## src/rtl/ysyx_22050598_trap_ctrl_pkg.sv

```systemverilog
// Shared definitions for the ysyx_22050598 trap controller.
//   - trap_state_e   : trap/return sequencer states
//   - MSTATUS_*      : mstatus bit positions (MIE, MPIE, MPP)
//   - DEF_*_CAUSE    : default mcause values for ecall and machine timer irq
package ysyx_22050598_trap_ctrl_pkg;

  typedef enum logic [1:0] {
    ST_IDLE  = 2'd0,
    ST_SAVE  = 2'd1,
    ST_RET   = 2'd2,
    ST_REDIR = 2'd3
  } trap_state_e;

  localparam int MSTATUS_MIE    = 3;
  localparam int MSTATUS_MPIE   = 7;
  localparam int MSTATUS_MPP_LO = 11;
  localparam int MSTATUS_MPP_HI = 12;

  localparam logic [63:0] DEF_ECALL_CAUSE = 64'h0000_0000_0000_000b;
  localparam logic [63:0] DEF_TIMER_CAUSE = 64'h8000_0000_0000_0007;

endpackage

```

## src/rtl/ysyx_22050598_trap_mstatus_upd.sv

```systemverilog
// Combinational mstatus rewrite for trap entry and mret.
// Ports:
//   mstatus_i       : current mstatus
//   trap_mstatus_o  : MPIE<=MIE, MIE<=0, MPP<=2'b11
//   ret_mstatus_o   : MIE<=MPIE, MPIE<=1, MPP<=2'b00
module ysyx_22050598_trap_mstatus_upd
  import ysyx_22050598_trap_ctrl_pkg::*;
#(
  parameter int XLEN = 64
) (
  input  logic [XLEN-1:0] mstatus_i,
  output logic [XLEN-1:0] trap_mstatus_o,
  output logic [XLEN-1:0] ret_mstatus_o
);

  always_comb begin
    trap_mstatus_o                               = mstatus_i;
    trap_mstatus_o[MSTATUS_MPIE]                 = mstatus_i[MSTATUS_MIE];
    trap_mstatus_o[MSTATUS_MIE]                  = 1'b0;
    trap_mstatus_o[MSTATUS_MPP_HI:MSTATUS_MPP_LO] = 2'b11;
  end

  always_comb begin
    ret_mstatus_o                               = mstatus_i;
    ret_mstatus_o[MSTATUS_MIE]                  = mstatus_i[MSTATUS_MPIE];
    ret_mstatus_o[MSTATUS_MPIE]                 = 1'b1;
    ret_mstatus_o[MSTATUS_MPP_HI:MSTATUS_MPP_LO] = 2'b00;
  end

endmodule

```

## src/rtl/ysyx_22050598_trap_ctrl.sv

```systemverilog
// Machine-mode trap / mret sequencer.
// Detects ecall, mret and (optionally) the machine timer interrupt on the EX
// instruction, writes mepc/mcause/mstatus, then requests a fetch redirect to
// mtvec (trap) or mepc (return) and flushes on the redirect handshake.
// Optional feature: define YSYX_22050598_TIMER_IRQ_EN to take timer interrupts;
// otherwise timer_irq_i is ignored and TIMER_CAUSE is never produced.
// Ports:
//   clk, rst                        : clock, asynchronous active-low reset
//   ex_valid_i/ex_inst_is_ecall_i/ex_inst_is_mret_i/ex_pc_i : EX instruction
//   mstatus_i, mtvec_i, mepc_i      : current CSR values
//   timer_irq_i                     : level machine timer interrupt
//   *_we_o / *_wdata_o              : one-cycle CSR write strobes and data
//   stall_o                         : freeze IF/ID/EX during sequencing
//   redir_valid_o/redir_pc_o/redir_ready_i : fetch redirect handshake
//   flush_o                         : pipeline flush on redirect handshake
module ysyx_22050598_trap_ctrl
  import ysyx_22050598_trap_ctrl_pkg::*;
#(
  parameter int              XLEN        = 64,
  parameter logic [XLEN-1:0] ECALL_CAUSE = XLEN'(DEF_ECALL_CAUSE),
  parameter logic [XLEN-1:0] TIMER_CAUSE = XLEN'(DEF_TIMER_CAUSE)
) (
  input  logic            clk,
  input  logic            rst,
  input  logic            ex_valid_i,
  input  logic            ex_inst_is_ecall_i,
  input  logic            ex_inst_is_mret_i,
  input  logic [XLEN-1:0] ex_pc_i,
  input  logic [XLEN-1:0] mstatus_i,
  input  logic [XLEN-1:0] mtvec_i,
  input  logic [XLEN-1:0] mepc_i,
  input  logic            timer_irq_i,
  output logic            mstatus_we_o,
  output logic            mepc_we_o,
  output logic            mcause_we_o,
  output logic [XLEN-1:0] mstatus_wdata_o,
  output logic [XLEN-1:0] mepc_wdata_o,
  output logic [XLEN-1:0] mcause_wdata_o,
  output logic            stall_o,
  output logic            redir_valid_o,
  output logic [XLEN-1:0] redir_pc_o,
  input  logic            redir_ready_i,
  output logic            flush_o
);

  trap_state_e     state;
  logic [XLEN-1:0] pc_q;
  logic [XLEN-1:0] cause_q;
  logic [XLEN-1:0] target_q;

  logic            irq_take;
  logic            trap_take;
  logic            ret_take;
  logic [XLEN-1:0] trap_mstatus;
  logic [XLEN-1:0] ret_mstatus;
  logic [1:0]      unused_mtvec_lo;

`ifdef YSYX_22050598_TIMER_IRQ_EN
  assign irq_take = timer_irq_i & mstatus_i[MSTATUS_MIE];
`else
  logic unused_timer_irq;
  assign unused_timer_irq = timer_irq_i;
  assign irq_take         = 1'b0;
`endif

  // Interrupt beats ecall, and any trap beats mret (ecall+mret acts as ecall).
  assign trap_take = ex_valid_i & (ex_inst_is_ecall_i | irq_take);
  assign ret_take  = ex_valid_i & ex_inst_is_mret_i & ~trap_take;

  // Vector mode bits are ignored: always direct mode.
  assign unused_mtvec_lo = mtvec_i[1:0];

  ysyx_22050598_trap_mstatus_upd #(
    .XLEN (XLEN)
  ) u_mstatus_upd (
    .mstatus_i      (mstatus_i),
    .trap_mstatus_o (trap_mstatus),
    .ret_mstatus_o  (ret_mstatus)
  );

  always_ff @(posedge clk or negedge rst) begin
    if (!rst) begin
      state    <= ST_IDLE;
      pc_q     <= '0;
      cause_q  <= '0;
      target_q <= '0;
    end else begin
      case (state)
        ST_IDLE: begin
          if (trap_take || ret_take) begin
            state   <= trap_take ? ST_SAVE : ST_RET;
            pc_q    <= ex_pc_i;
            cause_q <= irq_take ? TIMER_CAUSE : ECALL_CAUSE;
          end
        end
        ST_SAVE: begin
          state    <= ST_REDIR;
          target_q <= {mtvec_i[XLEN-1:2], 2'b00};
        end
        ST_RET: begin
          state    <= ST_REDIR;
          target_q <= mepc_i;
        end
        ST_REDIR: begin
          if (redir_ready_i) state <= ST_IDLE;
        end
        default: state <= ST_IDLE;
      endcase
    end
  end

  logic in_idle, in_save, in_ret, in_redir;
  assign in_idle  = (state == ST_IDLE);
  assign in_save  = (state == ST_SAVE);
  assign in_ret   = (state == ST_RET);
  assign in_redir = (state == ST_REDIR);

  assign mstatus_we_o    = in_save | in_ret;
  assign mepc_we_o       = in_save;
  assign mcause_we_o     = in_save;
  assign mstatus_wdata_o = in_save ? trap_mstatus : (in_ret ? ret_mstatus : '0);
  assign mepc_wdata_o    = in_save ? pc_q    : '0;
  assign mcause_wdata_o  = in_save ? cause_q : '0;

  // Stall is asserted in the detect cycle already; gated by rst so every
  // output reads 0 while reset is held, even with a trap on the EX inputs.
  assign stall_o       = rst & (~in_idle | trap_take | ret_take);
  assign redir_valid_o = in_redir;
  assign redir_pc_o    = in_redir ? target_q : '0;
  assign flush_o       = in_redir & redir_ready_i;

endmodule

```

## config.mk

```make
export PLATFORM = asap7
export DESIGN_NAME = ysyx_22050598_trap_ctrl
export DESIGN_NICKNAME = d
export VERILOG_FILES = /design/src/rtl/ysyx_22050598_trap_ctrl_pkg.sv /design/src/rtl/ysyx_22050598_trap_mstatus_upd.sv /design/src/rtl/ysyx_22050598_trap_ctrl.sv
export SDC_FILE = /design/constraint.sdc
export NUM_CORES = 1
export LEC_CHECK = 0
export BUFFER_PORTS_ARGS = -buffer_cell BUFx2_ASAP7_75t_R
export CAP_MARGIN = 30
export CORE_MARGIN = 1
export CORE_UTILIZATION = 44
export CORNER = WC
export DETAILED_ROUTE_END_ITERATION = 12
export PLACE_DENSITY_LB_ADDON = 0.15
export SYNTH_ARGS = -nofsm -noshare
export SYNTH_HDL_FRONTEND = slang
export SYNTH_SLANG_ARGS = --single-unit
```

## constraint.sdc

```tcl
# times in ps, capacitances in fF
create_clock -name clk -period 420 [get_ports clk]
set_input_delay 21 -clock clk [delete_from_list [all_inputs] [get_ports clk]]
set_output_delay 21 -clock clk [all_outputs]
set_load 2 [all_outputs]
```

# Word-level counts from Yosys, hierarchy flattened

Cells that the tools add are included.

Register bits: 131
Latch bits: 0
Bits in writable memories: 0
Memory bits (read-only): 0
Bits of input ports: 263
Output and inout bits: 262
Word-level logic and storage cells: 35
Memories kept: 0

Add/subtract/negate cells: 0
Multiply operators: 0
Div/mod/pow operators: 0
$lt $le $gt $ge: 0
Eq/ne operators: 5
Shift operators: 0
Mux-type cells: 10
Bitwise logic cells: 10
Reduce and logical (&&, ||, !) cells: 6

Operator list:

| cell                                                             | count |
|---|---|
| 64-bit two-way mux                                               | 4 |
| 64-bit case mux with 2 select lines                              | 1 |
| 2-bit two-way mux                                                | 3 |
| 2-bit case mux with 3 select lines                               | 1 |
| 1-bit bitwise AND                                                | 5 |
| 2-bit == test (second input constant)                            | 2 |
| 4-bit two-way mux                                                | 1 |
| 2-bit AND reduction                                              | 2 |
| 1-bit OR                                                         | 3 |
| 2-bit by 1-bit == test with 1-bit output (second input constant) | 1 |
| 2-bit zero test                                                  | 1 |
| 2-bit by 1-bit != test with 1-bit output (second input constant) | 1 |
| 2-bit != test (second input constant)                            | 1 |
| 1-bit inverter                                                   | 2 |
| 2-bit nonzero test                                               | 1 |
| 2-bit OR reduction                                               | 1 |
| 1-bit logical OR                                                 | 1 |

# Logic depth before layout (Yosys ltp)

Gate-level depths: netlist of run 1.

Depth in word-level cells: 6
Mapped depth: 6

# Cells and area by module

A second synthesis of run 1 with hierarchy kept.

Cell total of the unflattened synthesis: 1,144
Area, all modules: 139.706 um2

By module, submodules not included:

| module                         | instances | cells an instance | area an instance (um2) | sequential area each (um2) |
|---|---|---|---|---|
| ysyx_22050598_trap_ctrl        | 1         | 1,014             | 130.287                | 49.659 |
| ysyx_22050598_trap_mstatus_upd | 1         | 130               | 9.419                  | 0.000 |

# Least setup slack after synthesis of run 1

OpenSTA, ideal clock, no wires.

Path type: register to register
Start: register state[1]
End: register pc_q[26]
Setup time: 33.9 ps
Data arrival time: 290.1 ps
Setup slack: 96.0 ps
Stages on the path, launching flop included: 7
Path buffers: 3
Period minus slack after synthesis: 324.0 ps
Path through: DFFASRHQNx1 -> BUFx6f -> AND2x4 -> NAND2x1 -> BUFx5 -> BUFx3 -> AO21x2

Cells in the longest elaborated chain, start to end: 2

Ends and longest elaborated chain:

| element                              | RTL line                      | RTL |
|---|---|---|
| start: declaration                   | ysyx_22050598_trap_ctrl.sv:46 | `trap_state_e state;` |
| start signal: assignment             | ysyx_22050598_trap_ctrl.sv:91 | `state <= trap_take ? ST_SAVE : ST_RET;` |
| 2-bit zero test                      | ysyx_22050598_trap_ctrl.sv:88 | `case (state)` |
| 2-bit AND reduction (no source line) | --                            |  |
| end signal: assignment               | ysyx_22050598_trap_ctrl.sv:92 | `pc_q <= ex_pc_i;` |
| end: declaration                     | ysyx_22050598_trap_ctrl.sv:47 | `logic [XLEN-1:0] pc_q;` |

Every way passes these cells.
A chain may end at the register's enable or synchronous reset.

# Worst setup path in the final report of run 1

Start: register state[0]
End: output mstatus_wdata_o[36]

Cells in the longest elaborated chain, start to end: 3
Elaborated cells on any way between the ends: 4
Classes of those cells: eq/ne (2); mux (2)

Ends and longest elaborated chain:

| element              | RTL line                       | RTL |
|---|---|---|
| 2-bit == test        | ysyx_22050598_trap_ctrl.sv:115 | `assign in_ret = (state == ST_RET);` |
| 64-bit two-way mux   | ysyx_22050598_trap_ctrl.sv:121 | `assign mstatus_wdata_o = in_save ? trap_mstatus : (in_ret ? ret_mstatus : '0);` |
| 64-bit two-way mux * | ysyx_22050598_trap_ctrl.sv:121 |  |
| end: declaration     | ysyx_22050598_trap_ctrl.sv:36  | `output logic [XLEN-1:0] mstatus_wdata_o,` |

Mark *: on every way between the ends. The rest lies on a longest branch, timed or not.

==> results of run 1 <==
what timing repair did:
item / CTS / global route
setup endpoints to repair: 201 / 222
cloned: 15 / 5
pin swaps: 4 / 0
setup buffers: 27 / 12
resized for setup: 200 / 47
hold buffers: 346 / 151
endpoints found under the hold margin: 158 / 67
routing by layer:
metal,vias to the layer above,GRT usage (%),wire (um)
M1,5248,-,-
M2,7401,31.9,1470
M3,1495,26.0,2170
M4,327,7.29,786
M5,0,6.20,299
M6,0,0,0
M7,-,0,0
worst paths after layout:
kind | end | cells past startpoint
worst max-delay path | mstatus_wdata_o[36] | 5
worst min-delay path | target_q[11] | 6
worst max register to register | target_q[29] | 8
worst min register to register | cause_q[0] | 1
max in group asynchronous | pc_q[39] | 4
min in group asynchronous | target_q[1] | 4
sequential cells by signal, summed over array words and instances (netlist names):
name      count
pc_q         64
target_q     64
state         2
cause_q       1
worst min-delay path: cells and delay by family:
family          cells  cell delay (ps)
compound gates      2               36
buf+inv             3               78
simple gates        1               12
Yosys cell counts:
cell type / instances / area, um2
AO21x2: 11 / 1.12
OR2x2: 1 / 0.0875
BUFx4f: 5 / 0.583
AND2x4: 1 / 0.146
AOI21x1: 61 / 7.12
AND2x2: 63 / 5.51
BUFx5: 1 / 0.117
NOR2x1: 126 / 11.0
TIEHIx1: 1 / 0.0437
AO21x1: 116 / 10.1
OA211x2: 61 / 7.12
INVx1: 70 / 3.06
BUFx6f: 6 / 0.875
XOR2x2: 1 / 0.160
OA21x2: 5 / 0.510
AND3x1: 131 / 11.5
AO221x1: 1 / 0.146
BUFx2: 117 / 8.53
NAND2x1: 67 / 5.86
TIELOx1: 1 / 0.0437
DFFASRHQNx1: 131 / 49.7
BUFx3: 27 / 2.36
OAI22x1: 2 / 0.292
power breakdown:
part | internal (mW) | leakage (nW) | total (mW) | switching (mW)
clock network | 0.169 | 102 | 0.303 | 0.134
registers | 0.505 | 317 | 0.603 | 0.0968
logic | 0.938 | 2240 | 1.82 | 0.880
total | 1.61 | 2660 | 2.73 | 1.11
kinds of logic after synthesis:
logic type / synth area share [%]
simple gates: 27.1
compound gates: 21.0
buf+inv: 12.3
flops: 39.4
other cells: 0.0694
xor+xnor: 0.127
area by class of cell:
class | count | area, um2
Sequential cell | 131 | 49.7
Timing Repair Buffer | 1037 | 84.9
Timing Repair inverter | 3 | 0.437
Inverter | 70 | 3.35
Clock buffer | 21 | 4.05
Fill cell | 1316 | 64.6
Tie cell | 192 | 8.40
Clock inverter | 11 | 1.53
Tap cell | 124 | 3.62
Multi-Input combinational cell | 647 | 61.5
==> results.yml, run 1 <==
flow_run:
  drv_cap: 0
routing:
  final_antenna_net_count: 0
  first_iter_violations: 346
  drtPass1Iterations: 4
  postRouteWirelength_um: 4730
  num_vias: 14500
  routed_via_density: 6.47
  drc: 0
  post_drt_wl_per_cell_um: 2.11
power:
  cellLeakagePower_nw: 2660
  ir_worst_vdd_mv: 6.51
  powerDensity_nw_per_um2: 12500
  power_mw: 2.73
timing:
  slew_headroom_pct: 36.0
  finalHoldViolCount: 0
  finalClockSkew_ps: 6.95
  slew_violations: 0
  max_freq_mhz: 2160
  finalSetupViolCount: 215
  period_share_pct: 110
  rsz0062_at_grt: "yes"
  tns_ps: -5248
  hold_slack_ps: 0.992
  setup_ws_ps: -43.8
  tightestPinTransition_ps: 205
  min_period_ps: 464
cts:
  cts-buffers-inserted: 17
  cts_buffer_depth: 2
  path_clk_slew_ps: 25
  cts.htree.levels: 4
  clkLatencyLatePin_ps: 121
  root_buffer: "BUFx4"
  cts_tree: "done"
  clkSinkCount: 131
synthesis:
  syn_area_per_cell_um2: 0.125
  yosysSeqAreaShare_pct: 39.4
  ys_warn_count: 1
  mappedNetlistArea_um2: 126
  ys_ff_latch: 131
  syn-instance-count: 1006
  synth.distinct_cells: 23
placement:
  dp.cells: 1650
  pre_cts_ws_ps: 23.3
  placed_area_um2: 162
  portBuffers: 458
  dp_hpwl_um: 2780
  gp_congestion: 0.581
cells_and_area:
  drive_gt1_share_pct: 58.0
  area_delta_synth_final_pct: 72.6
  num_antenna_cells: 0
  stdcell_count: 2236
  final_common_cell: "BUFx2"
  utilization_pct: 77.1
  final_cell_mix: "882 x BUFx2, 131 x DFFASRHQNx1, 131 x TIEHIx1"
  nets: 2362
  fin_area_um2: 217
die:
  dieArea_um2: 358
  ioPinCount: 525
  die_w_um: 18.9
  num_rows: 62
  core_um2: 282
  die_y_um: 18.9
  start_util_pct: 44.7
worst_setup_path:
  max_stage_delay_ps: 99
  cp_cell_sequence: "BUFx6f > XOR2x2 > BUFx16f > AND2x2 > BUFx2"
  critPathSlowestCell: "DFFASRHQNx1"
  critical_path.endpoint_type: "output pin"
  crit_arrival_ps: 443
  r2r-start: "state[0]"
  required_ps: 399
  crit_fanout: 31
  critical_path_class: "register to output pin"
  ff2ff_setup_slack_ps: -11
  crit_family: "buffers and inverters"
  cp_num_buf_inv: 3
  start_kind: "register"
  crit_start: "state[0]"
global_routing:
  grt_pass1_wl_um: 6600
  grtUsageTotal_pct: 14.4
  grt_pass1_vias: 12400
  grt_max_degree: 66
  gr-total-overflow: 0
hold_path:
  min_from: "mtvec_i[11]"
  hold_class: "primary input to register"
status:
  violations: "setup timing"
  status: "complete, but fails checks"
(Power assumes the default switching activity.)
==> run 2, diff against run 1 <==
GPL_TIMING_DRIVEN = 0   (was not set)
RECOVER_POWER = 100   (was not set)
SKIP_CTS_REPAIR_TIMING = 1   (was not set)
==> results.yml, run 2 (synthesis gave the netlist of run 1 again) <==
routing:
  drc: 0
  wl_m2_um: 1430
  routed_via_density: 6.39
  num_vias: 14000
  drtPass1Iterations: 4
  first_iter_violations: 219
  wl_m4_um: 795
  post_drt_wl_per_cell_um: 2.08
  final_antenna_net_count: 0
  dr_wl_m3_um: 1990
  postRouteWirelength_um: 4550
timing:
  finalClockSkew_ps: 7.09
  hold_slack_ps: -55.7
  slew_violations: 49
  finalSetupViolCount: 199
  finalHoldViolCount: 63
  min_period_ps: 487
  rsz0062_at_grt: "yes"
  tightestPinTransition_ps: 339
  max_freq_mhz: 2060
  setup_ws_ps: -66.6
  slew_headroom_pct: -6.06
  period_share_pct: 116
cts:
  path_clk_slew_ps: 23
  cts-buffers-inserted: 17
  cts.htree.levels: 4
  cts_buffer_depth: 2
  clkSinkCount: 131
  cts_tree: "done"
  root_buffer: "BUFx4"
  clkLatencyLatePin_ps: 123
global_routing:
  grt_pass1_wl_um: 6050
  grtUsageTotal_pct: 13.3
  grt_pass1_vias: 11000
  m4_usage_pct: 8.72
  grt_max_degree: 50
  busiest_layer: "M2"
  grt_use_m2_pct: 30.0
  grtUsagem3_pct: 21.2
  gr-total-overflow: 0
die:
  core_um2: 282
  num_rows: 62
  start_util_pct: 44.7
  ioPinCount: 525
  die_w_um: 18.9
  dieArea_um2: 358
  die_y_um: 18.9
worst_setup_path:
  cp_cell_sequence: "BUFx6f > BUFx6f > XOR2x1 > BUFx3 > AND2x2 > BUFx6f"
  crit_fanout: 8
  cp_num_buf_inv: 4
  crit_arrival_ps: 466
  crit_family: "buffers and inverters"
  critPathSlowestCell: "DFFASRHQNx1"
  cpMostUsedCell: "BUFx6f"
  critical_path.endpoint_type: "output pin"
  max_stage_delay_ps: 108
  required_ps: 399
  r2r-end: "target_q[18]"
  ff2ff_setup_slack_ps: 7
  critical_path_class: "register to output pin"
  r2r-start: "state[0]"
  start_kind: "register"
  ff2ff_path_depth: 7
power:
  ir_worst_vdd_mv: 6.71
  cellLeakagePower_nw: 2630
  powerDensity_nw_per_um2: 12600
cells_and_area:
  nets: 2316
  num-fill-cells: 1373
  multi_input_area_um2: 61.5
  num_antenna_cells: 0
  final_cell_mix: "848 x BUFx2, 131 x AND3x1, 131 x DFFASRHQNx1, 131 x TIEHIx1, 126 x NOR2x1"
  final_common_cell: "BUFx2"
  drive_gt1_share_pct: 56.6
  regArea_um2: 49.7
  largestRegisters: "pc_q: 64 flops, target_q: 64 flops, state: 2 flops"
  area_delta_synth_final_pct: 68.6
  utilization_pct: 75.3
  fin_area_um2: 212
status:
  violations: "hold timing, slew limit, setup timing"
  status: "complete, but fails checks"
flow_run:
  drv_cap: 0
placement:
  placed_area_um2: 172
  gp_congestion: 0.589
  portBuffers: 458
  dp_hpwl_um: 3220
hold_path:
  hold_class: "primary input to register"
  hold_end: "target_q[63]"
  worstHoldPathCells: 2
  min_from: "mepc_i[63]"
==> run 2: cell types whose count changed in the layout (fill, tap and decap cells not counted), sizes merged <==
| cell | before | now |
|---|---|---|
| BUF | 1058 | 1011 |
| CKINVDC | 2 | 6 |
| INV | 82 | 78 |
| XOR2 | 1 | 2 |
==> run 2: how the worst max path moves through the flow <==
stage,start,endpoint,slack (ps),depth (start not counted)
6_report,state[0],mstatus_wdata_o[45],-67,6
5_1_grt,state[0],mstatus_wdata_o[53],-84,6
4_1_cts,state[0],redir_pc_o[57],-102,6
3_5_place_dp,state[0],redir_pc_o[57],32,6
3_3_place_gp,rst,stall_o,-213,3
2_1_floorplan,state[1],pc_q[26],96,6
==> run 2: worst register-to-register path, stage delays in order (launching register included) <==
cell and delay, ps:
DFFASRHQNx1 102, BUFx2 40, BUFx4f 51, BUFx3 66
NOR2x1 29, BUFx2 33, AO21x1 36, AOI21x1 21
==> run 2: per-layer routing <==
| layer | part of all wire [%] | vias up |
|---|---|---|
| M7 | 0 | - |
| M6 | 0 | 0 |
| M5 | 7.3 | 2 |
| M4 | 17 | 351 |
| M3 | 44 | 1398 |
| M2 | 31 | 7097 |
| M1 | - | 5156 |
==> run 2: cell type report <==
cell class	count	area share, %
sequential	131	23.4
inverter	70	1.46
tap	124	1.70
clock buffer	18	1.67
buffer	155	6.81
timing repair buffer	838	30.8
multi-input combinational	648	28.9
tie	192	3.95
clock inverter	14	1.26
==> run 2: stage by stage <==
stage                     cells  power [mW]  setup TNS (ps)  setup WS, ps
after floorplan            1196        1.66               0          96.0
after global placement     1778        2.07           -3013          -213
final                      2190        2.67          -10119         -66.6
after detailed placement   1780        2.08               0          31.9
after global routing       2190        2.75          -13377         -84.5
after CTS                  1812        2.37          -16943          -102
==> run 2: power by group <==
| group | switching [mW] | internal [mW] |
|---|---|---|
| Sequential | 0.0934 | 0.505 |
| Clock | 0.139 | 0.154 |
| Combinational | 0.866 | 0.906 |
==> run 3, diff against run 2 <==
RECOVER_POWER = not set   (was 100)
==> results.yml, run 3 (synthesis gave the netlist of run 1 again) <==
status:
  status: "complete, but fails checks"
  violations: "hold timing, setup timing"
power:
  ir_worst_vdd_mv: 6.71
  pwr-share-clk_pct: 11.0
  pwr-share-seq_pct: 22.5
  p_comb_share_pct: 66.6
  cellLeakagePower_nw: 2640
  p_sw_mw: 1.10
  power_mw: 2.67
  powerDensity_nw_per_um2: 12500
  intPower_mw: 1.57
  p_sw_share_pct: 41.2
timing:
  slew_headroom_pct: 62.7
  setup_ws_ps: -66.5
  min_period_ps: 486
  slew_violations: 0
  period_share_pct: 116
  max_freq_mhz: 2060
  tightestPinTransition_ps: 119
  finalSetupViolCount: 199
  rsz0062_at_grt: "yes"
  finalHoldViolCount: 63
  hold_slack_ps: -55.6
  finalClockSkew_ps: 7.10
cells_and_area:
  nets: 2316
  area_delta_synth_final_pct: 68.9
  num-fill-cells: 1368
  num_antenna_cells: 0
  stdcell_count: 2190
  largestRegisters: "pc_q: 64 flops, target_q: 64 flops, state: 2 flops"
  final_common_cell: "BUFx2"
  drive_gt1_share_pct: 56.6
  final_cell_mix: "847 x BUFx2, 131 x AND3x1, 131 x DFFASRHQNx1, 131 x TIEHIx1, 126 x NOR2x1"
global_routing:
  grt_pass1_vias: 11000
  grt_use_m2_pct: 30.0
  grtUsagem3_pct: 21.2
  m4_usage_pct: 8.72
  gr-total-overflow: 0
  grtUsageTotal_pct: 13.3
  grt_max_degree: 50
  busiest_layer: "M2"
  grt_pass1_wl_um: 6050
routing:
  drc: 0
  drtPass1Iterations: 4
  post_drt_wl_per_cell_um: 2.08
  postRouteWirelength_um: 4550
  first_iter_violations: 217
  num_vias: 14000
  final_antenna_net_count: 0
  routed_via_density: 6.38
placement:
  dp.cells: 1780
  portBuffers: 458
  dp_hpwl_um: 3220
  gp_congestion: 0.589
worst_setup_path:
  crit_fanout: 8
  crit_family: "buffers and inverters"
  ff2ff_path_depth: 7
  cp_cell_sequence: "BUFx6f > BUFx6f > XOR2x1 > BUFx3 > AND2x2 > BUFx6f"
  start_kind: "register"
  critical_path.endpoint_type: "output pin"
  critPathSlowestCell: "DFFASRHQNx1"
  critical_path_class: "register to output pin"
  max_stage_delay_ps: 108
  crit_arrival_ps: 465
  r2r-start: "state[0]"
  required_ps: 399
  r2r-end: "target_q[18]"
  cp_num_buf_inv: 4
  cpMostUsedCell: "BUFx6f"
  ff2ff_setup_slack_ps: 7
die:
  dieArea_um2: 358
  die_w_um: 18.9
  core_um2: 282
  ioPinCount: 525
  num_rows: 62
  die_y_um: 18.9
  start_util_pct: 44.7
cts:
  cts.htree.levels: 4
  cts_tree: "done"
  root_buffer: "BUFx4"
  cts-buffers-inserted: 17
  clkSinkCount: 131
  cts_buffer_depth: 2
  clkLatencyLatePin_ps: 122
  path_clk_slew_ps: 23
hold_path:
  hold_class: "primary input to register"
  min_from: "mepc_i[63]"
  hold_end: "target_q[63]"
  worstHoldPathCells: 2
flow_run:
  drv_cap: 0
==> run 3: routing by layer <==
metal	up-vias	routed length, um
M1	5156	-
M2	7080	1440
M3	1376	1990
M4	349	788
M5	2	331
M6	0	0
M7	-	0
==> run 3: power groups by stage <==
stage	combinational (mW)	clock (mW)	sequential, mW
final	1.78	0.293	0.599
after global routing	1.84	0.306	0.607
after CTS	1.48	0.295	0.597
after detailed placement	1.48	0	0.603
after global placement	1.47	0	0.601
after floorplan	1.08	0	0.589
==> run 3: worst max-delay path by stage <==
stage                        start             endpoint  cells past startpoint
after global placement         rst              stall_o                      3
final                     state[0]  mstatus_wdata_o[45]                      6
after floorplan           state[1]             pc_q[26]                      6
after CTS                 state[0]       redir_pc_o[57]                      6
after detailed placement  state[0]       redir_pc_o[57]                      6
after global routing      state[0]  mstatus_wdata_o[53]                      6
==> run 3: area by class of cell <==
type	instances	area, um2	area share [%]
tap	124	3.62	1.70
inverter	70	3.09	1.45
clock inverter	14	2.68	1.26
buffer	155	14.5	6.80
clock buffer	18	3.54	1.67
tie	192	8.40	3.95
sequential	131	49.7	23.3
multi-input combinational	648	61.5	28.9
timing repair buffer	838	65.9	31.0
==> run 3: stage by stage <==
step	utilization [%]	cell area (um2)	setup WS, ps	setup TNS [ps]	hold WS (ps)
4_1_cts	63.3	178	-102	-16943	-107
2_1_floorplan	-	134	96.0	0	-7.25
6_report	75.4	213	-66.5	-10101	-55.6
3_5_place_dp	61.1	172	31.9	0	30.5
3_3_place_gp	60.7	171	-213	-3013	65.6
5_1_grt	75.4	213	-84.5	-13377	-63.5
